<file path="src/rtl/edge_player_if.sv">
// edge_player_if: timestamp push channel into edge_player.
//   ts_valid  producer offers a timestamp
//   ts_ready  consumer can accept (FIFO not full)
//   ts_data   absolute edge time in clock cycles
// Modports: master = timestamp producer, slave = edge_player.
interface edge_player_if #(
  parameter int TS_W = 32
);
  logic            ts_valid;
  logic            ts_ready;
  logic [TS_W-1:0] ts_data;

  modport master (output ts_valid, output ts_data, input ts_ready);
  modport slave  (input ts_valid, input ts_data, output ts_ready);
endinterface

</file>
<file path="src/rtl/edge_player.sv">
// edge_player: replays queued posedge timestamps (cycles since enable first
// rose) as a regenerated clock waveform.
// Ports:
//   clock, reset    block clock; asynchronous active-high reset
//   enable          advances the time counter and allows playback
//   ts (slave)      timestamp push channel (ts_valid/ts_ready/ts_data)
//   edge_pulse      one-cycle pulse per played edge
//   clk_out         regenerated clock, HIGH_CYCLES enabled cycles per edge
//   edge_count      number of edges played (wraps)
//   late            sticky: a timestamp was discarded as already past
//   overlap         sticky: an edge played while clk_out was still high
// Optional macro EDGE_PLAYER_STATS_EN adds min_interval/max_interval,
// the min/max spacing in cycles between consecutive played edges.
module edge_player #(
  parameter int TS_W        = 32,
  parameter int DEPTH       = 4,
  parameter int HIGH_CYCLES = 2
) (
  input  logic            clock,
  input  logic            reset,
  input  logic            enable,
  edge_player_if.slave    ts,
  output logic            edge_pulse,
  output logic            clk_out,
  output logic [TS_W-1:0] edge_count,
  output logic            late,
  output logic            overlap
`ifdef EDGE_PLAYER_STATS_EN
  ,
  output logic [TS_W-1:0] min_interval,
  output logic [TS_W-1:0] max_interval
`endif
);

  localparam int AW   = $clog2(DEPTH);
  localparam int HC_W = (HIGH_CYCLES > 1) ? $clog2(HIGH_CYCLES) : 1;
  localparam logic [HC_W-1:0] HC_LOAD = HC_W'(HIGH_CYCLES - 1);

  logic [TS_W-1:0] mem [DEPTH];
  logic [AW:0]     wr_ptr;
  logic [AW:0]     rd_ptr;
  logic [TS_W-1:0] now;
  logic [HC_W-1:0] hcnt;

  logic            full;
  logic            empty;
  logic            push;
  logic [TS_W-1:0] head;
  logic            match_p0;
  logic            stale_p0;
  logic            pop;

  // Stage 0: FIFO status and head-versus-now comparison
  // Extra pointer MSB distinguishes full from empty when indices coincide.
  assign full  = (wr_ptr[AW-1:0] == rd_ptr[AW-1:0]) && (wr_ptr[AW] != rd_ptr[AW]);
  assign empty = (wr_ptr == rd_ptr);
  assign ts.ts_ready = !full;
  // Ready depends only on full, so a pop in a full cycle cannot admit a push.
  assign push  = ts.ts_valid && !full;
  assign head  = mem[rd_ptr[AW-1:0]];

  assign match_p0 = enable && !empty && (head == now);
  assign stale_p0 = enable && !empty && (head < now);
  assign pop      = match_p0 || stale_p0;

  // Timestamp storage is pure data and carries no reset.
  always_ff @(posedge clock) begin
    if (push) begin
      mem[wr_ptr[AW-1:0]] <= ts.ts_data;
    end
  end

  // Stage 1: registered playback state and outputs
  always_ff @(posedge clock or posedge reset) begin
    if (reset) begin
      wr_ptr     <= '0;
      rd_ptr     <= '0;
      now        <= '0;
      hcnt       <= '0;
      edge_pulse <= 1'b0;
      clk_out    <= 1'b0;
      edge_count <= '0;
      late       <= 1'b0;
      overlap    <= 1'b0;
    end else begin
      if (push) begin
        wr_ptr <= wr_ptr + (AW+1)'(1);
      end
      if (pop) begin
        rd_ptr <= rd_ptr + (AW+1)'(1);
      end
      if (enable) begin
        now <= now + TS_W'(1);
      end
      edge_pulse <= match_p0;
      if (match_p0) begin
        // A match while still high stretches the pulse from this edge.
        clk_out    <= 1'b1;
        hcnt       <= HC_LOAD;
        edge_count <= edge_count + TS_W'(1);
        if (clk_out) begin
          overlap <= 1'b1;
        end
      end else if (enable && clk_out) begin
        if (hcnt == '0) begin
          clk_out <= 1'b0;
        end else begin
          hcnt <= hcnt - HC_W'(1);
        end
      end
      if (stale_p0) begin
        late <= 1'b1;
      end
    end
  end

`ifdef EDGE_PLAYER_STATS_EN
  logic [TS_W-1:0] prev_edge;
  logic            have_prev;
  logic [TS_W-1:0] interval;

  assign interval = now - prev_edge;

  // Stage 1: edge-to-edge interval statistics (first edge only seeds prev_edge)
  always_ff @(posedge clock or posedge reset) begin
    if (reset) begin
      prev_edge    <= '0;
      have_prev    <= 1'b0;
      min_interval <= '1;
      max_interval <= '0;
    end else if (match_p0) begin
      prev_edge <= now;
      have_prev <= 1'b1;
      if (have_prev) begin
        if (interval < min_interval) begin
          min_interval <= interval;
        end
        if (interval > max_interval) begin
          max_interval <= interval;
        end
      end
    end
  end
`endif

endmodule

</file>
<file path="src/flat_wrapper.sv">
// flat-port wrapper written by rule: the top's interface ports become plain ports
module edge_player_flat 
#(
  parameter int TS_W        = 32,
  parameter int DEPTH       = 4,
  parameter int HIGH_CYCLES = 2
)
  (clock, reset, enable, edge_pulse, clk_out, edge_count, late, overlap, ts_ts_valid, ts_ts_data, ts_ts_ready);
  edge_player_if #(.TS_W(TS_W)) ts_i ();
  input  logic clock;
  input  logic reset;
  input  logic enable;
  output logic edge_pulse;
  output logic clk_out;
  output logic [TS_W-1:0] edge_count;
  output logic late;
  output logic overlap;
  input wire logic [$bits(ts_i.ts_valid)-1:0] ts_ts_valid;
  input wire logic [$bits(ts_i.ts_data)-1:0] ts_ts_data;
  output wire logic [$bits(ts_i.ts_ready)-1:0] ts_ts_ready;
  assign ts_i.ts_valid = ts_ts_valid;
  assign ts_i.ts_data = ts_ts_data;
  assign ts_ts_ready = ts_i.ts_ready;
  edge_player #(.TS_W(TS_W), .DEPTH(DEPTH), .HIGH_CYCLES(HIGH_CYCLES)) u_core (.clock(clock), .reset(reset), .enable(enable), .ts(ts_i), .edge_pulse(edge_pulse), .clk_out(clk_out), .edge_count(edge_count), .late(late), .overlap(overlap));
endmodule
</file>
<file path="config.mk">
export PLATFORM = ihp-sg13g2
export DESIGN_NAME = edge_player_flat
export DESIGN_NICKNAME = d
export VERILOG_FILES = /design/src/rtl/edge_player_if.sv /design/src/rtl/edge_player.sv /design/src/flat_wrapper.sv
export SDC_FILE = /design/constraint.sdc
export NUM_CORES = 1
export LEC_CHECK = 0
export BUFFER_PORTS_ARGS = -buffer_cell sg13g2_buf_2
export CORE_MARGIN = 20
export CORE_UTILIZATION = 50
export DETAILED_ROUTE_END_ITERATION = 12
export PLACE_DENSITY = 0.72
export RECOVER_POWER = 25
export SLEW_MARGIN = 20
export SYNTH_ARGS = -nofsm -noshare
export SYNTH_HDL_FRONTEND = slang
export SYNTH_SLANG_ARGS = --single-unit
</file>
<file path="constraint.sdc">
create_clock -name clock -period 6.27 [get_ports clock]
set_input_delay 0.3135 -clock clock [delete_from_list [all_inputs] [get_ports clock]]
set_output_delay 0.3135 -clock clock [all_outputs]
set_load 0.03 [all_outputs]
</file>
## Yosys cells after proc, flatten, opt, wreduce, memory -nomap -nowiden

Memory sizes are Yosys's and may differ from the RTL's.
Cells that the tools add are included.

| word-level totals | value |
|---|---|
| bits in registers | 75 |
| memory bits (writable) | 128 |
| memories | 1 |
| output and inout bits | 37 |

Memory list:

| name | depth | width | read ports | clocked after Yosys merged registers in | wr ports | RTL line | source |
|---|---|---|---|---|---|---|---|
| u_core.mem | 4 | 32 | 1 | 0 | 1 | edge_player.sv:39 | `logic [TS_W-1:0] mem [DEPTH];` |

| cells by class | value |
|---|---|
| reductions and logical operators | 12 |
| $add $sub $neg | 5 |
| $lt $le $gt $ge | 1 |
| mux-type cells | 8 |
| equal/unequal tests | 5 |

Operators with widths:

| operator | count |
|---|---|
| $add 32x1->32 const B | 2 |
| $eq 32x32->1 | 1 |
| $lt 32x32->1 | 1 |
| $mux 1 | 8 |
| $add 3x1->3 const B | 2 |
| $logic_and 1x1->1 | 6 |
| $reduce_and 2->1 | 2 |
| $eq 3x3->1 | 1 |
| $eq 2x2->1 | 1 |
| $logic_not 1->1 | 2 |
| $ne 2x2->1 const B | 1 |
| $reduce_bool 2->1 | 1 |
| $logic_or 1x1->1 | 1 |
| $ne 1x1->1 | 1 |
| $sub 1x1->1 const B | 1 |

## Longest topological paths before layout

Gate-level depths: netlist of run 1.

| depth | value |
|---|---|
| depth in word-level cells | 6 |
| gate-level depth with buffers | 14 |

## Worst setup path after synthesis of run 1

Ideal clock, no wire load.

| timing | value |
|---|---|
| path kind | register to register |
| start | register u_core.rd_ptr[0] |
| end | register u_core.edge_count[20] |
| path buffers | 5 |
| data required time | 6.143 ns |
| stages on the path, launching flop included | 14 |
| arrival | 2.039 ns |
| path slack | 4.105 ns |
| period minus slack after synthesis | 2.165 ns |
| cells stage by stage | dfrbpq_1 > buf_16 > buf_16 > mux4_1 > xor2_1 > or4_1 > or4_1 > buf_4 > nor4_2 > and3_1 > buf_8 > buf_16 > nand3_1 > xnor2_1 |

| between the ends | value |
|---|---|
| word-level cells in the longest chain between the ends | 4 |

Ends and longest elaborated chain:

| item | RTL line | source |
|---|---|---|
| start: declaration | edge_player.sv:41 | `logic [AW:0] rd_ptr;` |
| start signal: assignment | edge_player.sv:90 | `rd_ptr <= rd_ptr + (AW+1)'(1);` |
| branches (longest 3 deep; another with $mem_v2 4x32) | -- |  |
| $logic_and 1x1->1 (*) | edge_player.sv:62 | `assign match_p0 = enable && !empty && (head == now);` |
| end signal: assignment | edge_player.sv:100 | `edge_count <= edge_count + TS_W'(1);` |
| end: declaration | edge_player.sv:25 | `output logic [TS_W-1:0] edge_count,` |

Mark *: on every way between the ends.
A chain may end at the register's enable or synchronous reset.

## Worst setup path after layout of run 1

| timing | value |
|---|---|
| start | register u_core.rd_ptr[1] |
| end | register u_core.edge_count[18] |

The elaborated chain is that of the path after synthesis.

==> reports/metrics.cfg, run 1 <==
[run_status]
status = completed

[cts]
cts_max_path_buffers = 3
cts_post_setup_buffers_inserted = 0
cts_hold_buffers = 0
root_buffer = buf_8
cts_num_sinks = 203
cts_buffers = 31
cts_resized = 0
clk_pin_slew_ns = 0.03
clock_latency_ns = 0.30
htreeDepth = 2
cts_tree = built

[critical_path]
rr_endpoint = u_core.edge_count[18]
regToRegStartpoint = u_core.rd_ptr[1]
end_kind = flop
cp_max_fo = 8
startpoint_type = flop
critPathKind = flop to flop
crit_arrival_ns = 3.44
rr_worst_depth = 15
rrSetupSlack_ns = 3.00
worstPathRequired_ns = 6.44

[timing]
rsz0062_at_grt = no
setup_viol = 0
finalHoldViolCount = 0
clock_skew_ns = 0.01162
min_period_over_period_pct = 52.14
relSlewSlack_pct = 71.12
worstMarginPinSlew_ns = 0.7241
period_needed_ns = 3.269
finalMaxSlewViolations = 0
max_freq_mhz = 305.9
fin_setup_tns_ns = 0
drv_fanout = 0

[synthesis]
yosysTopAreaCell = dfrbpq_1
synth.distinct_cells = 34
syn_area_sq_mm = 0.01780
ys_seq_area_share_pct = 55.88
synth-seq-cells = 203
synth_top_area_share_pct = 55.88
synth_cells = 765
synth_area_leaders = dfrbpq_1 56%, mux2_1 13%, mux4_1 6.6%
yosys_most_used_dff = dfrbpq_1
avgSynthCellArea_sq_um = 23.26
yosysWarnings = 1

[power_and_ir_drop]
pwr-share-seq_pct = 51.5
internal_power_uw = 3869
clkPwrFrac_pct = 22.0
switching_share_pct = 22.24
power_frac_comb_pct = 26.4
leakagePower_uw = 1.038
cellPowerDensity_mw_per_mm2 = 243.0
ir_worst_vdd_uv = 2556
switching_power_uw = 1107

[routing]
antenna_left = 0
num_vias = 5823
viasPerCell = 5.858
drt_iter0_drc = 187
routedWlPerCell_um = 26.49
drc = 0
routed_wl_mm = 26.33
drt-pass1-iter-count = 4

[worst_hold_path]
whs_path_depth = 2
holdPathEnd = u_core.now[0]
hold_path.startpoint = enable
hold_path_class = input port to flop

[floorplan]
fp.dieH_um = 228.7
dieArea_sq_mm = 0.05229
nWellTaps = 0
dieWidth_um = 228.7
initial_core_util_pct = 51.07
rows = 49
fp.coreArea_sq_mm = 0.03485
io_pins = 73

[layout]
drive_above_1_share_pct = 10.06
final_util_pct = 58.76
finalNonFillerCells = 994
diodes = 0
fill_cells = 1717
multiInputGateArea_sq_mm = 0.007013
seqCellArea_sq_mm = 0.009945
fin_nets = 1029
syn2layout_area_growth_pct = 15.06

[global_routing]
overflow = 0
grt_use_total_pct = 6.847
grt_pass1_wl_mm = 42.41
grt_max_degree = 9
antenna_found_initial = 0
grt_pass1_vias = 6415

[job]
maxCapViolCount = 0

[placement]
hpwlAfterDp_mm = 20.23
gpl.final_weighted_congestion = 0.4763
portBuffers = 72
dp.cells = 960

[metrics by stage]
stage	hold slack, ns	area, sq um	power [uW]	setup WS (ns)
2_1_floorplan	0.2601	18720	3666	4.105
6_report	0.2183	20480	4977	3.001
5_1_grt	0.1956	20480	5209	2.730
4_1_cts	0.2026	20500	5006	2.975
3_5_place_dp	0.2716	19060	3904	2.988
3_3_place_gp	0.2701	19060	3879	3.116
[metal layers]
| metal | routed length [um] | share of wire (%) | vias up | GRT usage, % |
|---|---|---|---|---|
| Metal1 | - | - | 3208 | - |
| Metal2 | 13700 | 52 | 2571 | 16.55 |
| Metal3 | 12320 | 47 | 44 | 11.38 |
| Metal4 | 306 | 1.2 | 0 | 0 |
| Metal5 | 0 | 0 | - | 0 |
[Yosys cell counts, types with 14 or more instances]
cell type,count
nor2_1,22
nand3_1,29
dfrbpq_1,203
buf_1,29
mux4_1,31
nand4_1,16
nand2_1,36
inv_1,36
xnor2_1,71
o21ai_1,14
mux2_1,130
nand2b_1,18
[how the worst max path moves through the flow]
stage | cells past startpoint | startpoint | endpoint
after floorplan | 13 | u_core.rd_ptr[0] | u_core.edge_count[20]
after CTS | 15 | u_core.rd_ptr[1] | u_core.edge_count[18]
final | 15 | u_core.rd_ptr[1] | u_core.edge_count[18]
after detailed placement | 15 | u_core.rd_ptr[1] | u_core.edge_count[18]
after global routing | 15 | u_core.rd_ptr[1] | u_core.edge_count[18]
after global placement | 16 | u_core.rd_ptr[1] | u_core.edge_count[18]
[cells in the final DEF (no fill, tap or decap), types with 9 or more instances in the layout]
| cell type | n |
|---|---|
| and4_1 | 9 |
| mux4_1 | 31 |
| inv_1 | 36 |
| xnor2_1 | 71 |
| nand4_1 | 16 |
| dfrbpq_1 | 203 |
| buf_1 | 55 |
| nand3_1 | 29 |
| and2_1 | 13 |
| a21oi_1 | 13 |
| buf_2 | 62 |
| buf_16 | 29 |
| nand2_1 | 36 |
| nand2b_1 | 18 |
| o21ai_1 | 14 |
| mux2_1 | 130 |
| nor2_1 | 22 |
| xor2_1 | 12 |
| tiehi | 128 |
[logic make-up after synthesis]
| kind of cell | after synthesis | synth area share [%] |
|---|---|---|
| other cells | 1 | 0.04078 |
| mux | 161 | 19.89 |
| flops | 203 | 55.88 |
| buf+inv | 85 | 4.679 |
| simple gates | 188 | 10.15 |
| xor+xnor | 83 | 6.769 |
| compound gates | 44 | 2.588 |
[flip-flops by register name, indices dropped and copies added (netlist names)]
name and count:
u_core.edge_pulse 1, u_core.clk_out 1, u_core.wr_ptr 3, u_core.late 1
u_core.overlap 1, u_core.rd_ptr 3, u_core.now 32, u_core.edge_count 32
u_core.mem 128, u_core.hcnt 1
[critical path, cell delays in order, from the launching register on]
cell,delay [ns]
dfrbpq_1,0.21
buf_1,0.26
buf_1,0.24
buf_1,0.27
buf_1,0.24
buf_1,0.22
mux2_1,0.22
a22oi_1,0.13
nand2_1,0.07
or4_1,0.24
nor4_2,0.20
and3_1,0.21
buf_1,0.15
buf_1,0.20
nand4_1,0.17
xnor2_1,0.11
[final cells by class]
type	instances	area share [%]
sequential	203	48.56
multi-input combinational	476	34.25
clock buffer	34	7.000
timing repair buffer	117	4.696
tie	128	4.537
inverter	36	0.9569
[power by group through the flow]
stage               registers, uW  clock network (uW)  logic [uW]
finish                       2560                1100        1320
CTS                          2570                1110        1330
global placement             2580                   0        1300
detailed placement           2590                   0        1320
global route                 2610                1150        1450
floorplan                    2510                   0        1160
Note: power is estimated with default switching activity, not from simulation.
==> run 2: changes to the inputs <==
PLACE_DENSITY = 0.75   (was 0.72)
clock period = 2.8 ns   (was 6.27 ns; I/O delays follow)
==> run 2 against run 1 <==
  * Flip-flop and latch count did not move
  * Non-clock buffer count rose by 11
  * Critical path depth fell by 1
  * Combinational power rose by 130%
  * Worst hold slack got worse by 0.17 ns
  * First-iteration DRC count did not move
  * Routed wire length rose by 3.6%
  * Sequential power rose by 130%
  * Cell area rose by 0.87%
  * Highest routed layer unchanged
==> reports/metrics.cfg, run 2 (same netlist as run 1, synthesis figures left out) <==
[cts]
clk_pin_slew_ns = 0.03  ; about the same
cts_max_path_buffers = 3  ; unchanged
cts_num_sinks = 203  ; unchanged
root_buffer = buf_8
htreeDepth = 2  ; unchanged
cts_buffers = 31  ; unchanged
cts_tree = built
clock_latency_ns = 0.30  ; about the same

[floorplan]
nWellTaps = 0  ; unchanged
io_pins = 73  ; unchanged
initial_core_util_pct = 51.07  ; unchanged
fp.dieH_um = 228.7  ; unchanged
fp.coreArea_sq_mm = 0.03485  ; unchanged
rows = 49  ; unchanged
dieArea_sq_mm = 0.05229  ; unchanged
dieWidth_um = 228.7  ; unchanged

[timing]
fin_setup_tns_ns = 0  ; unchanged
setup_viol = 0  ; unchanged
period_needed_ns = 2.515  ; -0.7543 ns
max_freq_mhz = 397.6  ; +30%
finalMaxSlewViolations = 0  ; unchanged
rsz0062_at_grt = no
clock_skew_ns = 0.009696  ; -0.001927 ns
fin_hold_ws_ns = 0.05309  ; -0.1652 ns
drv_fanout = 0  ; unchanged
min_period_over_period_pct = 89.82  ; +38 points
finalHoldViolCount = 0  ; unchanged
worstMarginPinSlew_ns = 0.5915  ; -0.1326 ns
relSlewSlack_pct = 76.41  ; +5.3 points

[layout]
layout_commonest_cell = dfrbpq_1
fill_cells = 1704  ; -0.76%
syn2layout_area_growth_pct = 16.06
seqCellArea_sq_mm = 0.009945  ; unchanged
final_cell_mix = 203 x dfrbpq_1, 130 x mux2_1, 128 x tiehi
fin_nets = 1040  ; +1.1%
multiInputGateArea_sq_mm = 0.007013  ; unchanged
largest_reg_flops = 128  ; unchanged
diodes = 0  ; unchanged
final_util_pct = 59.27  ; +0.51 points
drive_above_1_share_pct = 10.15  ; +0.089 points

[routing]
drc = 0  ; unchanged
num_vias = 5956  ; +2.3%
drt_iter0_drc = 187  ; unchanged
viasPerCell = 5.926  ; +1.2%
antenna_left = 0  ; unchanged
routed_wl_mm = 27.27  ; +3.6%
routedWlPerCell_um = 27.13  ; +2.4%
drt-pass1-iter-count = 4  ; unchanged

[power_and_ir_drop]
ir_worst_vdd_uv = 6541  ; +160%
leakagePower_uw = 1.033  ; -0.50%
power_uw = 11240  ; +130%
cellPowerDensity_mw_per_mm2 = 544.4  ; +120%

[job]
maxCapViolCount = 0  ; unchanged

[worst_hold_path]
hold_path_class = input port to flop
holdPathEnd = u_core.now[0]
hold_path.startpoint = enable
whs_path_depth = 2  ; unchanged

[critical_path]
critPathKind = flop to flop
crit_path_frequent_cell = buf_1
regToRegStartpoint = u_core.rd_ptr[0]
startpoint_type = flop
end_kind = flop
cp_max_fo = 7  ; -1
critPathSlowestCell = dfrbpq_1
rr_worst_depth = 14  ; -1
worstPathRequired_ns = 2.97  ; -3.47 ns
rrSetupSlack_ns = 0.29  ; -2.72 ns
slowest_delay_ns = 0.33  ; +0.06 ns
path_cells = buf_8, buf_4, buf_1, mux4_1, or2_1, nand4_1, or4_1, nor4_2, buf_2, buf_1, buf_1, nand3_1, nor3_2, xor2_1
rr_endpoint = u_core.edge_count[4]
crit_arrival_ns = 2.68  ; -0.76 ns

[placement]
hpwlAfterDp_mm = 20.60  ; +1.8%
portBuffers = 72  ; unchanged
gpl.final_weighted_congestion = 0.4809  ; +0.97%

[global_routing]
grt_max_degree = 9  ; unchanged
grt_use_total_pct = 7.035  ; +0.19 points
grt_pass1_vias = 6572  ; +2.4%
overflow = 0  ; unchanged
antenna_found_initial = 0  ; unchanged
grt_pass1_wl_mm = 43.37  ; +2.3%

[run_status]
status = completed

## run 2: final cells by class
class                   instances  area share (%)
flip-flops and latches        203           48.15
multi-input cells             476           33.95
repair buffers                128           5.517
tie cells                     128           4.498
clock buffers                  34           6.940
inverters                      36          0.9487
## run 2: worst max path at each step
| stage | slack [ns] | endpoint | startpoint |
|---|---|---|---|
| after floorplan | 0.63 | u_core.edge_count[20] | u_core.rd_ptr[0] |
| after global placement | 0.25 | u_core.edge_count[21] | u_core.rd_ptr[0] |
| after detailed placement | 0.15 | u_core.edge_count[26] | u_core.rd_ptr[0] |
| after CTS | 0.14 | u_core.edge_count[26] | u_core.rd_ptr[0] |
| after global routing | 0.08 | u_core.edge_count[26] | u_core.rd_ptr[0] |
| final | 0.29 | u_core.edge_count[4] | u_core.rd_ptr[0] |
## run 2: layer usage
layer   vias up  global-route usage (%)  wire, um  part of all wire (%)
Metal2     2675                   16.58     14100                    52
Metal3       51                   12.02     12860                    47
Metal4        0                       0       313                   1.1
Metal1     3230                       -         -                     -
Metal5        -                       0         0                     0
## run 2: metrics by stage
step | cells | area [sq um] | setup WS (ns)
floorplan | 892 | 18720 | 0.6345
global placement | 967 | 19230 | 0.2494
detailed placement | 967 | 19230 | 0.1532
CTS | 1001 | 20660 | 0.1366
global route | 1005 | 20660 | 0.08444
finish | 1005 | 20660 | 0.2852
## run 2: critical path, delay by kind of cell (launching register included)
family / cells / cell delay, ns
AND/OR/NAND/NOR: 6 / 0.91
multiplexers: 1 / 0.22
XOR/XNOR: 1 / 0.12
buffers and inverters: 6 / 0.79
flip-flops: 1 / 0.33
## run 2: where the power goes
group	internal, uW	switching (uW)	total (uW)
Sequential	5340	434	5780
Combinational	1770	1250	3020
Clock	1630	818	2440
## run 2: timing repair
item | CTS | global route
endpoints found under the setup margin | 0 | 6
hold buffers | 0 | 0
setup buffers | 0 | 4
gates resized for setup | 0 | 0
